==> config.mk <==
export PLATFORM = asap7
export DESIGN_NAME = pl_ex_rns_mc
export DESIGN_NICKNAME = d
export VERILOG_FILES = /design/src/rtl/pl_rns_pkg.sv /design/src/rtl/pl_ex_rns_mc_modmul.sv /design/src/rtl/pl_ex_rns_mc.sv
export SDC_FILE = /design/constraint.sdc
export NUM_CORES = 1
export LEC_CHECK = 0
export BUFFER_PORTS_ARGS = -buffer_cell BUFx2_ASAP7_75t_R
export CAP_MARGIN = 20
export CORE_MARGIN = 0.75
export CORE_UTILIZATION = 23
export CORNER = WC
export DETAILED_ROUTE_END_ITERATION = 6
export HOLD_SLACK_MARGIN = 6.0
export PLACE_DENSITY = 0.45
export SLEW_MARGIN = 20
export SYNTH_ARGS = -nofsm -noshare
export SYNTH_HDL_FRONTEND = slang
export SYNTH_SLANG_ARGS = --single-unit
==> constraint.sdc <==
# times in ps, capacitances in fF
create_clock -name clk -period 1450 [get_ports clk]
set_input_delay 72.5 -clock clk [delete_from_list [all_inputs] [get_ports clk]]
set_output_delay 72.5 -clock clk [all_outputs]
set_load 5 [all_outputs]
==> src/rtl/pl_rns_pkg.sv <==
// Shared encodings and helpers for the RNS execute stage.
// Modular reduction here assumes the input is below three times the modulus.
package pl_rns_pkg;

  localparam logic [2:0] OP_ADD = 3'd0;
  localparam logic [2:0] OP_SUB = 3'd1;
  localparam logic [2:0] OP_AND = 3'd2;
  localparam logic [2:0] OP_OR  = 3'd3;
  localparam logic [2:0] OP_NOT = 3'd4;
  localparam logic [2:0] OP_MUL = 3'd5;
  localparam logic [2:0] OP_CMP = 3'd6;
  localparam logic [2:0] OP_SHL = 3'd7;

  localparam int BC_CMPV = 0;
  localparam int BC_COUT = 1;
  localparam int BC_EQ   = 2;
  localparam int BC_LT   = 3;
  localparam int BC_GT   = 4;

  localparam logic [17:0] DEF_MODULI = {9'd256, 9'd129};

  typedef enum logic [1:0] {
    S_IDLE,
    S_BUSY,
    S_DONE
  } ex_state_t;

  function automatic logic [31:0] mod_reduce(
    input logic [31:0] x,
    input logic [31:0] m
  );
    logic [31:0] r;
    r = x;
    if (r >= m) r = r - m;
    if (r >= m) r = r - m;
    return r;
  endfunction

endpackage

==> src/rtl/pl_ex_rns_mc_modmul.sv <==
// One lane of the iterative modular multiplier: acc = (2*acc + bit*mcand) mod m.
// wrap flags that the step needed reduction (used as integer overflow).
module pl_modmul_iter
  import pl_rns_pkg::*;
#(
  parameter int DATA_WID = 8,
  parameter int MOD_WID  = 9
) (
  input  logic                clk,
  input  logic                rst,
  input  logic                clr,
  input  logic                step,
  input  logic                bit_k,
  input  logic [DATA_WID-1:0] mcand,
  input  logic [MOD_WID-1:0]  modulus,
  output logic [DATA_WID-1:0] acc,
  output logic                wrap
);

  logic [31:0] sum;
  logic [31:0] red;
  logic        unused_red;

  always_comb begin
    sum  = (32'(acc) << 1) + (bit_k ? 32'(mcand) : 32'd0);
    red  = mod_reduce(sum, 32'(modulus));
    wrap = (sum >= 32'(modulus));
  end

  assign unused_red = ^red[31:DATA_WID];

  always_ff @(posedge clk or posedge rst) begin
    if (rst) acc <= '0;
    else if (clr) acc <= '0;
    else if (step) acc <= red[DATA_WID-1:0];
  end

endmodule

==> src/rtl/pl_ex_rns_mc.sv <==
// RNS execute stage: single-cycle ALU ops plus an iterative modular MUL.
// Optional EX_STALL_CNT_EN adds a saturating stall_cycles counter.
module pl_ex_rns_mc
  import pl_rns_pkg::*;
#(
  parameter int NUM_DOMAINS  = 2,
  parameter int DATA_WID     = 8,
  parameter int MOD_WID      = 9,
  parameter logic [NUM_DOMAINS*MOD_WID-1:0] MODULI = DEF_MODULI,
  parameter int PROG_CTR_WID = 10
) (
  input  logic                            clk,
  input  logic                            reset,
  input  logic                            in_valid,
  output logic                            in_ready,
  input  logic                            flush,
  input  logic [2:0]                      alu_op,
  input  logic                            rns_op,
  input  logic [NUM_DOMAINS*DATA_WID-1:0] op1,
  input  logic [NUM_DOMAINS*DATA_WID-1:0] op2,
  input  logic [3:0]                      res_addr,
  input  logic [PROG_CTR_WID-1:0]         pred_nxt_prog_ctr,
  output logic                            out_valid,
  output logic [NUM_DOMAINS*DATA_WID-1:0] operation_result,
  output logic [3:0]                      destination_reg_addr,
  output logic [PROG_CTR_WID-1:0]         pred_nxt_prog_ctr_EX,
  output logic [4:0]                      branch_conds_EX
`ifdef EX_STALL_CNT_EN
  ,
  output logic [15:0]                     stall_cycles
`endif
);

  localparam int W  = NUM_DOMAINS * DATA_WID;
  localparam int CW = (DATA_WID > 1) ? $clog2(DATA_WID) : 1;
  localparam logic [MOD_WID-1:0] INT_MOD = MOD_WID'(2 ** DATA_WID);
  localparam logic [W-1:0] L0_MASK = W'({DATA_WID{1'b1}});

  ex_state_t state, state_d;
  logic take_fast, take_mul, step, emit;

  logic [CW-1:0]           cnt;
  logic [W-1:0]            op1_q, op2_q;
  logic                    rns_q, ovf;
  logic [3:0]              addr_q;
  logic [PROG_CTR_WID-1:0] pc_q;

  // Single-cycle RNS lanes
  logic [W-1:0] rns_res;
  for (genvar i = 0; i < NUM_DOMAINS; i++) begin : g_lane
    localparam logic [31:0] M = 32'(MODULI[i*MOD_WID +: MOD_WID]);
    logic [31:0]         a, b, r;
    logic [DATA_WID-1:0] na;
    logic                unused_r;
    always_comb begin
      a  = 32'(op1[i*DATA_WID +: DATA_WID]);
      b  = 32'(op2[i*DATA_WID +: DATA_WID]);
      na = ~op1[i*DATA_WID +: DATA_WID];
      r  = '0;
      unique case (alu_op)
        OP_ADD:  r = mod_reduce(a + b, M);
        OP_SUB:  r = (a >= b) ? a - b : a + M - b;
        OP_AND:  r = (a & b) % M;
        OP_OR:   r = (a | b) % M;
        OP_NOT:  r = 32'(na) % M;
        OP_SHL:  r = mod_reduce(a << 1, M);
        default: r = '0;
      endcase
    end
    assign rns_res[i*DATA_WID +: DATA_WID] = r[DATA_WID-1:0];
    assign unused_r = ^r[31:DATA_WID];
  end

  // Integer path on lane 0
  logic [DATA_WID-1:0] a0, b0, int_res;
  logic                int_cout, is_cmp;
  always_comb begin
    a0       = op1[DATA_WID-1:0];
    b0       = op2[DATA_WID-1:0];
    int_res  = '0;
    int_cout = 1'b0;
    unique case (alu_op)
      OP_ADD:  {int_cout, int_res} = {1'b0, a0} + {1'b0, b0};
      OP_SUB:  int_res = a0 - b0;
      OP_AND:  int_res = a0 & b0;
      OP_OR:   int_res = a0 | b0;
      OP_NOT:  int_res = ~a0;
      OP_SHL:  {int_cout, int_res} = {a0, 1'b0};
      default: int_res = '0;
    endcase
  end

  assign is_cmp = (alu_op == OP_CMP);

  logic [W-1:0] fast_res;
  logic [4:0]   fast_conds;
  always_comb begin
    fast_res = rns_op ? rns_res : W'(int_res);
    if (is_cmp) fast_res = '0;
    fast_conds          = '0;
    fast_conds[BC_GT]   = is_cmp && (a0 > b0);
    fast_conds[BC_LT]   = is_cmp && (a0 < b0);
    fast_conds[BC_EQ]   = is_cmp && (a0 == b0);
    fast_conds[BC_COUT] = !is_cmp && !rns_op && int_cout;
    fast_conds[BC_CMPV] = is_cmp;
  end

  // Iterative multiplier lanes
  logic [W-1:0]           acc_all;
  logic [NUM_DOMAINS-1:0] wrap;
  for (genvar i = 0; i < NUM_DOMAINS; i++) begin : g_mul
    localparam logic [MOD_WID-1:0] LM = MODULI[i*MOD_WID +: MOD_WID];
    logic [DATA_WID-1:0] a_l;
    assign a_l = op1_q[i*DATA_WID +: DATA_WID];
    pl_modmul_iter #(
      .DATA_WID(DATA_WID),
      .MOD_WID (MOD_WID)
    ) u_mm (
      .clk    (clk),
      .rst    (reset),
      .clr    (take_mul),
      .step   (step),
      .bit_k  (a_l[cnt]),
      .mcand  (op2_q[i*DATA_WID +: DATA_WID]),
      .modulus(rns_q ? LM : INT_MOD),
      .acc    (acc_all[i*DATA_WID +: DATA_WID]),
      .wrap   (wrap[i])
    );
  end

  logic [W-1:0] mul_res;
  logic [4:0]   mul_conds;
  always_comb begin
    mul_res            = rns_q ? acc_all : (acc_all & L0_MASK);
    mul_conds          = '0;
    mul_conds[BC_COUT] = !rns_q && ovf;
  end

  always_comb begin
    state_d   = state;
    in_ready  = 1'b0;
    take_fast = 1'b0;
    take_mul  = 1'b0;
    step      = 1'b0;
    emit      = 1'b0;
    unique case (state)
      S_IDLE: begin
        in_ready = !reset;
        if (in_valid && !flush) begin
          if (alu_op == OP_MUL) begin
            take_mul = 1'b1;
            state_d  = S_BUSY;
          end else begin
            take_fast = 1'b1;
          end
        end
      end
      S_BUSY: begin
        if (flush) begin
          state_d = S_IDLE;
        end else begin
          step = 1'b1;
          if (cnt == '0) state_d = S_DONE;
        end
      end
      S_DONE: begin
        state_d = S_IDLE;
        emit    = !flush;
      end
      default: state_d = S_IDLE;
    endcase
  end

  always_ff @(posedge clk or posedge reset) begin
    if (reset) begin
      state  <= S_IDLE;
      cnt    <= '0;
      op1_q  <= '0;
      op2_q  <= '0;
      rns_q  <= 1'b0;
      ovf    <= 1'b0;
      addr_q <= '0;
      pc_q   <= '0;
    end else begin
      state <= state_d;
      if (take_mul) begin
        cnt    <= CW'(DATA_WID - 1);
        op1_q  <= op1;
        op2_q  <= op2;
        rns_q  <= rns_op;
        ovf    <= 1'b0;
        addr_q <= res_addr;
        pc_q   <= pred_nxt_prog_ctr;
      end else if (step) begin
        cnt <= cnt - 1'b1;
        ovf <= ovf | wrap[0];
      end
    end
  end

  always_ff @(posedge clk or posedge reset) begin
    if (reset) begin
      out_valid            <= 1'b0;
      operation_result     <= '0;
      destination_reg_addr <= '0;
      pred_nxt_prog_ctr_EX <= '0;
      branch_conds_EX      <= '0;
    end else if (take_fast) begin
      out_valid            <= 1'b1;
      operation_result     <= fast_res;
      destination_reg_addr <= res_addr;
      pred_nxt_prog_ctr_EX <= pred_nxt_prog_ctr;
      branch_conds_EX      <= fast_conds;
    end else if (emit) begin
      out_valid            <= 1'b1;
      operation_result     <= mul_res;
      destination_reg_addr <= addr_q;
      pred_nxt_prog_ctr_EX <= pc_q;
      branch_conds_EX      <= mul_conds;
    end else begin
      out_valid <= 1'b0;
    end
  end

`ifdef EX_STALL_CNT_EN
  always_ff @(posedge clk or posedge reset) begin
    if (reset) stall_cycles <= '0;
    else if (in_valid && !in_ready && stall_cycles != 16'hFFFF)
      stall_cycles <= stall_cycles + 16'd1;
  end
`endif

endmodule

# Yosys cells after proc, flatten, opt, wreduce, memory -nomap -nowiden
# Cells that the tools add are included.
[word_totals]
register_bits = 105
in_bits = 54
output_inout_bits = 37
[op_classes]
n_addsub = 25
div_mod_pow = 3
magnitude_cmp = 17
eq_ne = 13
mux = 65
bitwise = 9
reduce_logical = 18
[ops]
columns = ["cell", "n"]
rows = [
  ["2-to-1 mux 32 bit", 10],
  ["case mux 8 bit (6 select lines)", 3],
  [">= comparator 32 x 9 -> 1 bit (second input constant)", 4],
  ["2-to-1 mux 8 bit", 14],
  ["2-to-1 mux 16 bit", 5],
  ["adder 9 x 32 -> 32 bit", 2],
  [">= comparator 32 x 8 -> 1 bit (second input constant)", 2],
  [">= comparator 32 x 9 -> 1 bit", 2],
  ["remainder unit 32 x 8 -> 32 bit (second input constant)", 2],
  ["subtractor 8 bit", 6],
  ["remainder unit 8 x 8 -> 32 bit (second input constant)", 1],
  ["subtractor 32 x 9 -> 32 bit", 1],
  ["subtractor 32 x 9 -> 32 bit (second input constant)", 1],
  ["adder 8 x 8 -> 9 bit", 3],
  ["bitwise AND 8 bit", 3],
  ["OR 8 bit", 3],
  ["subtractor 8 x 1 -> 8 bit (second input constant)", 3],
  ["2-to-1 mux 10 bit", 2],
  ["subtractor 9 x 8 -> 10 bit (second input constant)", 2],
  ["subtractor 9 x 9 -> 10 bit (second input constant)", 2],
  [">= comparator 9 x 8 -> 1 bit (second input constant)", 2],
  [">= comparator 9 bit (second input constant)", 2],
  [">= comparator 8 bit", 2],
  ["2-to-1 mux 1 bit", 16],
  ["31 further kinds", 57],
]

# Depth between registers and ports, before layout
[depth]
depth_word = 10
mapped_depth = 23

# Hierarchy
# A second synthesis with hierarchy kept.
[hier_totals]
cells_unflattened = 1513
area_unflattened_um2 = 188.694
[by_module_without_submodules]
columns = ["module", "n_inst", "cells_each", "area_per_inst_um2", "seq_area_each_um2"]
rows = [
  ["pl_ex_rns_mc", 1, 889, 114.001, 33.738],
  ["pl_modmul_iter (g_mul[0].u_mm)", 1, 349, 41.057, 3.033],
  ["pl_modmul_iter (g_mul[1].u_mm)", 1, 275, 33.636, 3.033],
]

# Worst setup path after synthesis
# OpenSTA, ideal clock, no wires.
[synth_path]
path_kind = "reg2reg"
from = "register cnt[0]"
to = "register g_mul[0].u_mm.acc[3]"
setup_time_ps = 41.6
arrival_time_ps = 981.4
required_time_ps = 1408.4
setup_slack_ps = 427.0
stages_incl_launch_ff = 23
path_buffers = 1
cell_sequence = "DFFASRHQNx1 -> INVx2 -> AO211x2 -> OA21x2 -> AND2x4 -> BUFx6f -> NOR2x1 -> FAx1 -> XNOR2x2 -> XNOR2x1 -> AND2x2 -> AND2x4 -> NAND2x1 -> NOR3x2 -> INVx3 -> FAx1 -> INVx1 -> AND3x1 -> OR3x1 -> AO21x2 -> AND3x1 -> XOR2x2 -> OAI22x1"
[synth_via]
elab_chain_len = 10
[synth_lines]
columns = ["element", "line", "source"]
rows = [
  ["start: declaration", "pl_ex_rns_mc.sv:42", "logic [CW-1:0] cnt;"],
  ["start signal: assignment", "pl_ex_rns_mc.sv:187", "cnt <= CW'(DATA_WID - 1);"],
  ["start signal: assignment", "pl_ex_rns_mc.sv:195", "cnt <= cnt - 1'b1;"],
  ["binary-select mux 1 bit (select 3 bit) *", "pl_ex_rns_mc.sv:123", ".bit_k (a_l[cnt]),"],
  ["2-to-1 mux 1 bit (implied by the code) *", "pl_ex_rns_mc.sv:123", ""],
  ["2-to-1 mux 8 bit *", "pl_ex_rns_mc_modmul.sv:25", "sum = (32'(acc) << 1) + (bit_k ? 32'(mcand) : 32'd0);"],
  ["adder 9 x 32 -> 32 bit *", "pl_ex_rns_mc_modmul.sv:25", ""],
  ["subtractor 32 x 9 -> 32 bit or >= comparator 32 x 9 -> 1 bit (tied branches)", "pl_rns_pkg.sv:34", "if (r >= m) r = r - m;"],
  ["2-to-1 mux 32 bit *", "pl_rns_pkg.sv:34", ""],
  [">= comparator 32 x 9 -> 1 bit or subtractor 8 bit (tied branches)", "pl_rns_pkg.sv:35", "if (r >= m) r = r - m;"],
  ["2-to-1 mux 8 bit *", "pl_rns_pkg.sv:35", ""],
  ["2-to-1 mux 8 bit *", "pl_ex_rns_mc_modmul.sv:35", "else if (step) acc <= red[DATA_WID-1:0];"],
  ["2-to-1 mux 8 bit *", "pl_ex_rns_mc_modmul.sv:34", "else if (clr) acc <= '0;"],
  ["end signal: assignment", "pl_ex_rns_mc_modmul.sv:35", ""],
  ["end: declaration", "pl_ex_rns_mc_modmul.sv:16", "output logic [DATA_WID-1:0] acc,"],
]
# Mark *: on every way between the ends. The rest lies on a longest branch, timed or not. The select of a mux whose other input is x is not followed.
# A chain may end at the register's enable or synchronous reset.

# Final worst setup path
# Same ends and word-level chain as after synthesis.

==> results.md <==
- Outcome: completed
- CTS tree: done
- Min-Delay Path Class: in2async
- Arrival time worst endpoint: 1223 ps
- Filler cells: 2615
- Gr usage total: 0.0659
- Final Cycle Share: 0.811
- Worst r2r src: cnt[0]$_DFFE_PP0P_
- CP peak stage delay: 165 ps
- WL per Instance: 2.69 um
- Clk buf depth: 2
- Cell Pwr Density: 2970 mW/mm2
- Die Ht: 25.7 um
- Core Box Area: 580 um2
- Grt ovf: 0
- Setup crit end: g_mul[0].u_mm.acc[3]$_DFFE_PP0P_
- CTS clock-pin slew for the worst setup and hold paths: 31 ps
- Crit-path slowest cell: DFFASRHQNx1
- Global-route wire length before repair: 5380 um
- Crit end category: flop
- Hpwl dp: 2820 um
- # rows: 89
- R2R depth: 20
- Initial Utilization: 0.232
- Reg2reg setup slack: 274 ps
- DR pass1 iterations: 6
- Pin count of the biggest net entering global routing: 72
- Share of post-route cells with drive strength above 1: 0.328
- Seq/Total Area, Yosys: 0.296
- I/O Buffers: 90
- Critical Path Most Common Cell: OA21x2
- Worst-skew pair later-pin latency: 84 ps
- 1st-iter DRT viols: 271
- CP Launch Type: flop
- Slew Limit Headroom: 0.230
- Routed wire length: 3630 um
- Maximum vdd drop: 1210 uV
- Worst-path cell chain: INVx2 -> AO211x2 -> OA21x2 -> AND2x4 -> NOR2x1 -> FAx1 -> AO221x1 -> OA21x2 -> OAI21x1 -> OA21x2 -> AO22x2 -> INVx2 -> AO31x2 -> AO31x2 -> XNOR2x1 -> OR4x2 -> AO21x2 -> AND3x1 -> XOR2x2 -> OAI22x1
- Number of global-route vias before repair: 9002
- Synthesized flop and latch total: 105
- Clock root buffer: BUFx8
- Setup TNS: 0 ps
- Boundary Pins: 91
- Yosys warning total: 1
- Ys flop type: DFFASRHQNx1
- Compound-cell area share of the yosys netlist: 0.270
- Avg Cell Area, Syn: 0.131 um2
- Crit Path Class: reg2reg
- Largest family of logic cells by synthesized area: compound AO/OA/AOI/OAI gates
- Hold buffers post-CTS: 0
- Tightest Pin Transition: 247 ps
- Setup Buffers After CTS: 0
- Simple-gate share of the synthesized area: 0.195
- # resized after CTS: 0
- P&R area growth vs syn: 10.9%
- Top-area cell type share of the netlist area: 0.296
- Synth cell types: 48
- Die area: 659 um2
- Chip width: 25.7 um
- Vias per Instance: 7.41
- Async set or reset register ratio after synthesis: 1.00
- H-tree Lvls: 3
- Placer Congestion: 0.551
- Adder-Cell Fraction of Synth Area: 0.0690
- DRC viols: 0
- Synthesized area: 134 um2
- Final ANT Viol Nets: 0
- Max FO, Critical Path: 17
- Final setup fails: 0
- Post-Layout Cell Count: 1349
- Cell accounting for the most synthesized area: DFFASRHQNx1
- Unrepaired setup endpoints after global routing: no
- Main area contributors after synthesis: DFFASRHQNx1, OA21x2, XNOR2x2
- TritonCTS buffer count: 9
- Static Leak: 1350 nW
- MaxCap Viol Count: 0
- Upper clock frequency limit: 850 MHz
- FF-to-FF End: g_mul[0].u_mm.acc[3]$_DFFE_PP0P_
- Antenna Cells: 0
- TritonCTS sink count: 105
- Min cycle time layout: 1176 ps
- Fin. Hold Viols: 0
- XOR/XNOR Fraction of Synth Area: 0.0831
- Cells after Synth: 1027
- Crit path required time: 1497 ps
- Worst Setup SP: cnt[0]$_DFFE_PP0P_
- Slew Limit Fails: 0
- Dpl cells: 1331
- Post-layout net count: 1250
- Vias: 9997
- Worst Clk Skew: 5.70 ps
sequential cells by signal, summed over array words and instances, names as in the netlist:
register	flops
rns_q	1
ovf	1
out_valid	1
op1_q	16
operation_result	16
destination_reg_addr	4
pred_nxt_prog_ctr_EX	10
addr_q	4
cnt	3
branch_conds_EX	5
g_mul.u_mm.acc	16
state	2
op2_q	16
pc_q	10
how the worst min path moves through the flow:
stage	cells past startpoint	endpoint	slack (ps)	from
5_1_grt	2	pred_nxt_prog_ctr_EX[5]$_DFFE_PP0P_	13	reset
4_1_cts	2	pred_nxt_prog_ctr_EX[5]$_DFFE_PP0P_	13	reset
3_3_place_gp	1	operation_result[10]$_DFFE_PP0P_	85	operation_result[10]$_DFFE_PP0P_
6_report	2	pred_nxt_prog_ctr_EX[7]$_DFFE_PP0P_	16	reset
3_5_place_dp	1	operation_result[11]$_DFFE_PP0P_	85	operation_result[11]$_DFFE_PP0P_
2_1_floorplan	1	branch_conds_EX[2]$_DFFE_PP0P_	80	branch_conds_EX[2]$_DFFE_PP0P_
synthesized netlist by cell type, types with 14 or more instances:
library cell,instances
AOI21x1,22
OR3x1,28
XNOR2x2,46
AO32x1,14
AND3x1,45
XOR2x2,16
OR2x2,18
AO21x1,63
OA211x2,25
NAND2x1,83
DFFASRHQNx1,105
NOR2x1,49
OA21x2,81
INVx1,126
FAx1,30
MAJx2,24
AO221x1,34
AND2x2,28
BUFx2,73
OAI21x1,14
area by class of cell:
class | instances | area (um2) | area share
Multi-Input combinational cell | 714 | 82.9 | 0.556
Sequential cell | 105 | 39.8 | 0.267
Timing Repair Buffer | 102 | 7.98 | 0.0535
Inverter | 129 | 5.74 | 0.0385
Tap cell | 178 | 5.19 | 0.0348
Tie cell | 105 | 4.59 | 0.0308
Clock buffer | 11 | 1.95 | 0.0131
Clock inverter | 5 | 0.904 | 0.00606
cells by family after synthesis:
kind of cell | after synthesis
AOI/OAI and AO/OA | 305
and+or+nand+nor | 286
buffers and inverters | 207
DFF | 105
xor gates and xnor gates | 69
adders and majority gates | 54
other | 1
per-layer routing:
metal / routed length, um / share of wire / vias up / GRT usage
M1: - / - / 3640 / -
M2: 1550 / 0.43 / 5849 / 0.158
M3: 1750 / 0.48 / 423 / 0.129
M4: 212 / 0.058 / 85 / 0.0162
M5: 110 / 0.030 / 0 / 0.0171
M6: 0 / 0 / 0 / 0
M7: 0 / 0 / - / 0
power by group:
part	switching (mW)	internal (mW)	total, mW
registers	0.0201	0.0833	0.104
logic	0.149	0.141	0.291
clock network	0.0257	0.0225	0.0482
total	0.195	0.247	0.443
worst max-delay path, delay by kind of cell (launching register included):
family | cells | cell delay, ps
AOI/OAI and AO/OA | 11 | 520
and+or+nand+nor | 4 | 213
DFF | 1 | 165
buffers and inverters | 2 | 83
xor gates and xnor gates | 2 | 79
adders and majority gates | 1 | 70
placed cells by master, fill, tap and decap left out, drive strengths merged, types with 10 or more instances in the layout:
| master | synthesis | final |
|---|---|---|
| INV | 129 | 132 |
| BUF | 78 | 113 |
| DFFASRHQN | 105 | 105 |
| TIEHI | 1 | 105 |
| NAND2 | 83 | 83 |
| OA21 | 81 | 81 |
| AO21 | 65 | 65 |
| XNOR2 | 53 | 53 |
| NOR2 | 49 | 49 |
| AND3 | 47 | 47 |
| AO221 | 34 | 34 |
| FA | 30 | 30 |
| AND2 | 30 | 30 |
| OR3 | 28 | 28 |
| OA211 | 25 | 25 |
| MAJ | 24 | 24 |
| AOI21 | 22 | 22 |
| OR2 | 18 | 18 |
| XOR2 | 16 | 16 |
| AO32 | 14 | 14 |
| OAI21 | 14 | 14 |
| AND4 | 10 | 10 |
| OAI22 | 10 | 10 |
| OR4 | 10 | 10 |
through the flow:
step | hold slack, ps | util | worst slack [ps] | area [um2] | power [mW]
floorplan | 79.8 | - | 427 | 139 | 0.371
detailed placement | 85.1 | 0.251 | 279 | 146 | 0.397
finish | 16.2 | 0.257 | 274 | 149 | 0.443
global route | 13.4 | 0.257 | 229 | 149 | 0.464
CTS | 12.7 | 0.256 | 276 | 148 | 0.446
global placement | 84.5 | 0.251 | 297 | 146 | 0.396
(Power assumes the default switching activity.)
